### src/rtl/branch_resolve_tracker.sv
// branch_resolve_tracker
// Initiator side of a 2-bit branch predictor interface. Fetch issues branches,
// one prediction request is sent per branch, and the returned prediction is
// queued in an in-order FIFO of in-flight branches. When the back end resolves
// the oldest branch, the outcome is forwarded to the predictor, mispredicts are
// flagged, and all younger branches, including one still being predicted, are
// flushed.
// Optional statistics counters are built only when BRANCH_STATS_EN is defined;
// otherwise stat_branches / stat_mispredicts are tied to zero.
module branch_resolve_tracker #(
    parameter int DEPTH = 4,
    parameter int CNT_W = 16
) (
    input  logic             clk,
    input  logic             rst_n,
    input  logic             br_issue,
    output logic             issue_ready,
    output logic             pred_request,
    input  logic             prediction,
    output logic             br_pred_valid,
    output logic             br_pred,
    input  logic             br_resolve,
    input  logic             br_actual_taken,
    output logic             resolve_ready,
    output logic             pred_result,
    output logic             pred_taken,
    output logic             mispredict,
    output logic             resolve_err,
    output logic [CNT_W-1:0] stat_branches,
    output logic [CNT_W-1:0] stat_mispredicts
);

    localparam int PTR_W = (DEPTH > 1) ? $clog2(DEPTH) : 1;
    localparam logic [PTR_W:0] FULL_CNT = (PTR_W+1)'(DEPTH);

    typedef enum logic [1:0] {
        IDLE    = 2'd0,
        REQ     = 2'd1,
        CAPTURE = 2'd2
    } state_t;

    state_t           state;
    logic             kill;
    logic [PTR_W-1:0] wr_ptr;
    logic [PTR_W-1:0] rd_ptr;
    logic [PTR_W:0]   count;
    logic             fifo_mem [DEPTH];

    logic             issue_acc_p0;
    logic             resolve_acc_p0;
    logic             head_pred_p0;
    logic             miss_p0;
    logic             push_p0;
    logic             pop_p0;

    // Resolve wins over issue so request and result strobes never coincide.
    assign issue_ready    = (state == IDLE) && (count < FULL_CNT) && !br_resolve;
    assign resolve_ready  = (count != '0);

    assign issue_acc_p0   = br_issue && issue_ready;
    assign resolve_acc_p0 = br_resolve && resolve_ready;
    assign head_pred_p0   = fifo_mem[rd_ptr];
    assign miss_p0        = resolve_acc_p0 && (head_pred_p0 != br_actual_taken);
    // A branch in flight is younger than every queued one, so a mispredict
    // (now or earlier in its REQ cycle) discards it instead of capturing it.
    assign push_p0        = (state == CAPTURE) && !kill && !miss_p0;
    assign pop_p0         = resolve_acc_p0 && !miss_p0;

    // Issue FSM: request strobe, prediction capture and discard tracking.
    always_ff @(posedge clk) begin
        if (!rst_n) begin
            state         <= IDLE;
            kill          <= 1'b0;
            pred_request  <= 1'b0;
            br_pred_valid <= 1'b0;
            br_pred       <= 1'b0;
        end else begin
            pred_request  <= 1'b0;
            br_pred_valid <= push_p0;
            if (push_p0) begin
                br_pred <= prediction;
            end
            case (state)
                IDLE: begin
                    kill <= 1'b0;
                    if (issue_acc_p0) begin
                        state        <= REQ;
                        pred_request <= 1'b1;
                    end
                end
                REQ: begin
                    state <= CAPTURE;
                    if (miss_p0) begin
                        kill <= 1'b1;
                    end
                end
                CAPTURE: begin
                    state <= IDLE;
                    kill  <= 1'b0;
                end
                default: begin
                    state <= IDLE;
                    kill  <= 1'b0;
                end
            endcase
        end
    end

    // FIFO pointers and occupancy; a mispredict empties the queue outright.
    always_ff @(posedge clk) begin
        if (!rst_n) begin
            wr_ptr <= '0;
            rd_ptr <= '0;
            count  <= '0;
        end else if (miss_p0) begin
            wr_ptr <= '0;
            rd_ptr <= '0;
            count  <= '0;
        end else begin
            if (push_p0) begin
                wr_ptr <= wr_ptr + PTR_W'(1);
            end
            if (pop_p0) begin
                rd_ptr <= rd_ptr + PTR_W'(1);
            end
            case ({push_p0, pop_p0})
                2'b10:   count <= count + (PTR_W+1)'(1);
                2'b01:   count <= count - (PTR_W+1)'(1);
                default: count <= count;
            endcase
        end
    end

    // FIFO storage holds only prediction bits, so it needs no reset.
    always_ff @(posedge clk) begin
        if (push_p0) begin
            fifo_mem[wr_ptr] <= prediction;
        end
    end

    // Resolve side: one-cycle result, mispredict and error pulses.
    always_ff @(posedge clk) begin
        if (!rst_n) begin
            pred_result <= 1'b0;
            pred_taken  <= 1'b0;
            mispredict  <= 1'b0;
            resolve_err <= 1'b0;
        end else begin
            pred_result <= resolve_acc_p0;
            pred_taken  <= resolve_acc_p0 && br_actual_taken;
            mispredict  <= miss_p0;
            resolve_err <= br_resolve && !resolve_ready;
        end
    end

`ifdef BRANCH_STATS_EN
    logic [CNT_W-1:0] br_cnt;
    logic [CNT_W-1:0] miss_cnt;

    function automatic logic [CNT_W-1:0] sat_inc(input logic [CNT_W-1:0] v);
        return (&v) ? v : v + CNT_W'(1);
    endfunction

    // Saturating resolve and mispredict counters.
    always_ff @(posedge clk) begin
        if (!rst_n) begin
            br_cnt   <= '0;
            miss_cnt <= '0;
        end else begin
            if (resolve_acc_p0) begin
                br_cnt <= sat_inc(br_cnt);
            end
            if (miss_p0) begin
                miss_cnt <= sat_inc(miss_cnt);
            end
        end
    end

    assign stat_branches    = br_cnt;
    assign stat_mispredicts = miss_cnt;
`else
    assign stat_branches    = '0;
    assign stat_mispredicts = '0;
`endif

endmodule

### config.mk
export PLATFORM = asap7
export DESIGN_NAME = branch_resolve_tracker
export DESIGN_NICKNAME = d
export VERILOG_FILES = /design/src/rtl/branch_resolve_tracker.sv
export SDC_FILE = /design/constraint.sdc
export NUM_CORES = 1
export LEC_CHECK = 0
export ABC_AREA = 1
export BUFFER_PORTS_ARGS = -buffer_cell BUFx2_ASAP7_75t_R
export CAP_MARGIN = 40
export CORE_UTILIZATION = 52
export CORNER = BC
export CTS_CLUSTER_SIZE = 20
export DETAILED_ROUTE_END_ITERATION = 10
export GPL_TIMING_DRIVEN = 0
export MAX_ROUTING_LAYER = M5
export PLACE_DENSITY_LB_ADDON = 0.1
export RECOVER_POWER = 100
export SYNTH_ARGS = -nofsm -noshare
export SYNTH_HDL_FRONTEND = slang
export SYNTH_SLANG_ARGS = --single-unit
### constraint.sdc
# times in ps, capacitances in fF
create_clock -name clk -period 260 [get_ports clk]
set_input_delay 78 -clock clk [delete_from_list [all_inputs] [get_ports clk]]
set_output_delay 78 -clock clk [all_outputs]
set_load 2 [all_outputs]
---- After elaboration in Yosys (flattened, before gate mapping) ----
Memory sizes are Yosys's and may differ from the RTL's. A register that Yosys moved wholly into a read port is not among the register bits.
Index checks and enable logic that the tools add are counted.
word-level totals
  register bits after elaboration ......... 17
  memory bits (writable) .................. 4
  bits of input ports ..................... 6
  output and inout bits ................... 41
  logic and storage cells ................. 53
  memories ................................ 1
cells by class
  add/subtract/negate cells ............... 4
  magnitude comparators ................... 1
  equality and inequality tests ........... 6
  multiplexer cells ....................... 8
  bitwise logic cells ..................... 1
  reductions and logical operators ........ 20
memories
  name      words  bits a word  rd ports  clocked after Yosys merged registers in  write ports  line  text
  fifo_mem  4      1            1         1                                        1            47    logic fifo_mem [DEPTH];
operators with widths
  kind                                                                    number
  1-bit logical AND                                                       10
  2-bit 2-to-1 mux                                                        3
  3-bit one-hot mux with 2 select lines                                   1
  2-bit by 1-bit adder with 2-bit output (second input constant)          2
  2-bit by 1-bit equality test with 1-bit output (second input constant)  2
  2-bit equality test (second input constant)                             2
  1-bit zero test                                                         4
  2-bit one-hot mux with 2 select lines                                   1
  2-bit AND reduction                                                     2
  3-bit by 1-bit adder with 3-bit output (second input constant)          1
  3-bit < comparator (second input constant)                              1
  1-bit 2-to-1 mux                                                        3
  3-bit nonzero test                                                      1
  3-bit by 1-bit subtractor with 3-bit output (second input constant)     1
  2-bit zero test                                                         1
  2-bit != test (second input constant)                                   1
  2-bit nonzero test                                                      1
  2-bit OR reduction                                                      1
  1-bit != test                                                           1
  1-bit NOT                                                               1

---- Logic depth before layout (Yosys ltp) ----
  word-level depth ........................ 7
  mapped depth ............................ 13
  gate-level depth less buffers ........... 12

---- Worst setup path before layout ----
No wires, ideal clock.
  path kind ............................... input to register
  from .................................... input br_resolve
  to ...................................... register count[2]
  library setup time ...................... 15.3 ps
  arrival ................................. 183.8 ps
  required time ........................... 244.7 ps
  setup slack ............................. 60.9 ps
  cell stages on the path ................. 8
  path buffers ............................ 0
  cells stage by stage .................... INVx1 -> NOR2x2 -> INVx1 -> AOI21x1 -> AOI21x1 -> AOI21x1 -> AND2x2 -> NOR2x1
between the ends
  longest elaborated chain between the ends .. 6
  elaborated cells between the ends (all ways) .. 10
  those cells by class .................... eq/ne (2); mux (1); reduce/logical (7)
RTL lines
  element                                                                                line    text
  start, declared                                                                        22      input logic br_resolve,
  1-bit logical AND *                                                                    61      assign resolve_acc_p0 = br_resolve && resolve_ready;
  1-bit logical AND                                                                      63      assign miss_p0 = resolve_acc_p0 && (head_pred_p0 != br_actual_taken);
  1-bit zero test                                                                        66, 67
  1-bit logical AND, on equally long branches                                            67, 66
  2-bit by 1-bit equality test with 1-bit output or 2-bit equality test (tied branches)  126     case ({push_p0, pop_p0})
  3-bit one-hot mux with 2 select lines or 2-bit nonzero test (tied branches)            --
  end signal, assigned                                                                   127     2'b10: count <= count + (PTR_W+1)'(1);
  end signal, assigned                                                                   128     2'b01: count <= count - (PTR_W+1)'(1);
  end signal, assigned                                                                   129     default: count <= count;
  end, declared                                                                          46      logic [PTR_W:0] count;
Mark *: on every way between the ends. The rest lies on a longest branch, timed or not.
A chain may end at the register's enable or synchronous reset.

==> impl_metrics.json <==
{
  "drv_cap": 0,
  "cp_max_fo": 8,
  "seq_power_share_pct": 48.6,
  "cpPeakStageDelay_ps": 39,
  "slew_viol_final": 0,
  "fillers": 224,
  "crit_arrival_ps": 259,
  "final_common_cell": "BUFx2",
  "grt_pass1_wl_um": 483,
  "p_sw_mw": 0.0877,
  "worst_pin_slew_ps": 53.1,
  "ys_ff_latch": 23,
  "reg2regPathDepth": 13,
  "syn_inst": 174,
  "p_clk_share_pct": 28.2,
  "p_sw_share_pct": 29.4,
  "period_needed_ps": 232,
  "cts_buffers": 3,
  "r2r_end": "fifo_mem[3]",
  "die_h_um": 8.20,
  "worst_setup_path_end_kind": "flop",
  "num_vias": 1272,
  "hp-class": "reg -> reg",
  "crit_chain": "BUFx2 > INVx6 > NOR2x2 > NOR2x1 > INVx2 > AOI21x1 > NOR2x2 > NAND2x1 > NAND2x1 > INVx6 > NAND2x1 > NAND2x1 > OAI21x1",
  "setup.worst_path.end": "fifo_mem[3]",
  "p_int_mw": 0.210,
  "route.antenna.remaining_nets": 0,
  "die_area_sq_um": 67.2,
  "grt-ovfl-total": 0,
  "top_level_ports": 47,
  "slew-limit-headroom_pct": 83.4,
  "startpoint_type": "flop",
  "clk_path_buf_depth": 2,
  "fin_crit_sh_pct": 89.2,
  "fin_util_pct": 64.0,
  "setup_viol": 0,
  "port_buffers": 13,
  "required_ps": 287,
  "core_area_sq_um": 36.6,
  "worst_path_most_repeated_cell": "NAND2x1",
  "clkSinkCount": 23,
  "status": "finished, final reports clean",
  "antennaDiodeCount": 0,
  "grt_max_degree": 14,
  "clk_latency_ps": 36,
  "yosysUniqueCellTypes": 20,
  "drc_errors": 0,
  "ys_seq_area_share_pct": 33.6,
  "dr.pass1.iters": 3,
  "critPathKind": "reg -> reg",
  "setup_tns_ps": 0,
  "clk_pin_slew_ps": 30,
  "rows": 22,
  "rsz0062_at_grt": "false",
  "p_leak_nw": 14.1,
  "rrSetupSlack_ps": 28,
  "final_nets": 229,
  "power_frac_comb_pct": 23.2,
  "dp_hpwl_um": 254,
  "hold_viol": 0,
  "cts_setup_buffers": 0,
  "final_cells": 266,
  "place.gp.congestion": 0.542,
  "cts_hold_buf": 0,
  "syn_area_sq_um": 20.0,
  "wl_m2_um": 111,
  "peakVddDrop_v": 0.00371,
  "wl_m4_um": 20,
  "drt_iter0_markers": 22,
  "via_per_inst": 4.78,
  "slowest_stage": "DFFHQNx1",
  "routed_wl_um": 284,
  "ctsResizeCount": 0,
  "cts_tree": "built",
  "die_w_um": 8.20,
  "skew_ps": 2.96,
  "mostFrequentLayoutCells": "50 x BUFx2, 32 x TIELOx1, 24 x INVx1",
  "ctsHtreeMaxLevel": 1,
  "drive_above_1_share_pct": 31.5,
  "dp_cells": 262,
  "clock.fmax_mhz": 4310,
  "wl_per_cell_um": 1.07,
  "area_delta_synth_final_pct": 17.2,
  "grtUsageTotal_pct": 7.17,
  "grt_pass1_vias": 1262,
  "dr_wl_m3_um": 132,
  "syn_area_per_cell_sq_um": 0.115,
  "start_util_pct": 54.6,
  "pwr_density_cell_nw_per_um2": 12700,
  "ys_warn_count": 1,
  "root_buffer": "BUFx2"
}
-- metrics by stage --
step                      setup WS (ps)  total power, mW  hold slack (ps)  area, sq um
after detailed placement           33.5            0.223             42.0         23.6
after global placement             33.1            0.222             40.5         23.6
after global routing               17.7            0.307             45.5         23.4
final                              28.2            0.298             43.2         23.4
after CTS                          32.9            0.303             43.3         24.0
after floorplan                    60.9            0.215             39.3         21.3
-- sequential cells by signal (all words and copies together) (netlist names), 2 cells and up, named ones only --
register / count
count: 3
state: 2
wr_ptr: 2
fifo_mem: 4
rd_ptr: 2
-- power groups by stage --
stage	Sequential [mW]	Combinational (mW)	Clock, mW
2_1_floorplan	0.150	0.0653	0
3_3_place_gp	0.150	0.0720	0
3_5_place_dp	0.150	0.0725	0
4_1_cts	0.145	0.0727	0.0851
5_1_grt	0.145	0.0728	0.0885
6_report	0.145	0.0691	0.0840
-- worst max-delay path: cells and delay by family (launching register included) --
kind	cells	cell delay [ps]
simple gates	7	101
buf+inv	4	59
flops	1	39
compound gates	2	19
-- cell usage after synthesis --
library cell	number	area (sq um)
INVx2	3	0.175
NAND3x1	1	0.160
OA21x2	2	0.204
AND3x1	11	0.962
NOR2x1	13	1.14
AOI21x1	12	1.40
AND2x2	8	0.700
INVx1	24	1.05
TIELOx1	1	0.0437
OR2x2	1	0.0875
NAND2x1	9	0.787
NAND2x2	5	0.729
OAI21x1	15	1.75
BUFx12f	1	0.262
DFFHQNx1	23	6.71
AND4x1	1	0.102
BUFx2	33	2.41
INVx6	2	0.233
NOR2x2	5	0.729
AO21x1	4	0.350
-- how the worst min path moves through the flow --
stage                     end       from  cells after the start  slack (ps)
CTS                 rd_ptr[1]  rd_ptr[1]                      1          43
finish              rd_ptr[1]  rd_ptr[1]                      1          43
global route         state[1]   state[1]                      1          46
global placement    rd_ptr[1]  rd_ptr[1]                      1          40
floorplan                flop  rd_ptr[1]                      1          39
detailed placement  rd_ptr[1]  rd_ptr[1]                      1          42
-- metal layers --
layer / track usage [%] / share of wire [%] / up-vias
M1: - / - / 568
M2: 10.9 / 39 / 613
M3: 11.2 / 46 / 63
M4: 1.72 / 7.0 / 28
M5: 3.16 / 7.0 / 0
M6: - / 0 / 0
M7: - / 0 / -
-- cell type report --
cell class	instances	area, sq um	share of cell area, %
multi-input cells	87	8.69	37.1
flip-flops and latches	23	6.71	28.6
plain buffers	34	2.48	10.6
inverters	29	1.46	6.23
tie cells	32	1.40	5.98
well taps	44	1.28	5.48
repair buffers	13	0.948	4.05
clock buffers	4	0.452	1.93
-- kinds of logic (layout without fill, tap and decap cells) --
logic type,count (synthesis),count (layout),share of synthesized area [%]
flip-flops,23,23,33.6
AND/OR/NAND/NOR,54,54,27.0
AO/OA/AOI/OAI,33,33,18.5
buffers and inverters,63,80,20.7
other,1,32,0.219
(Power assumes the default switching activity.)
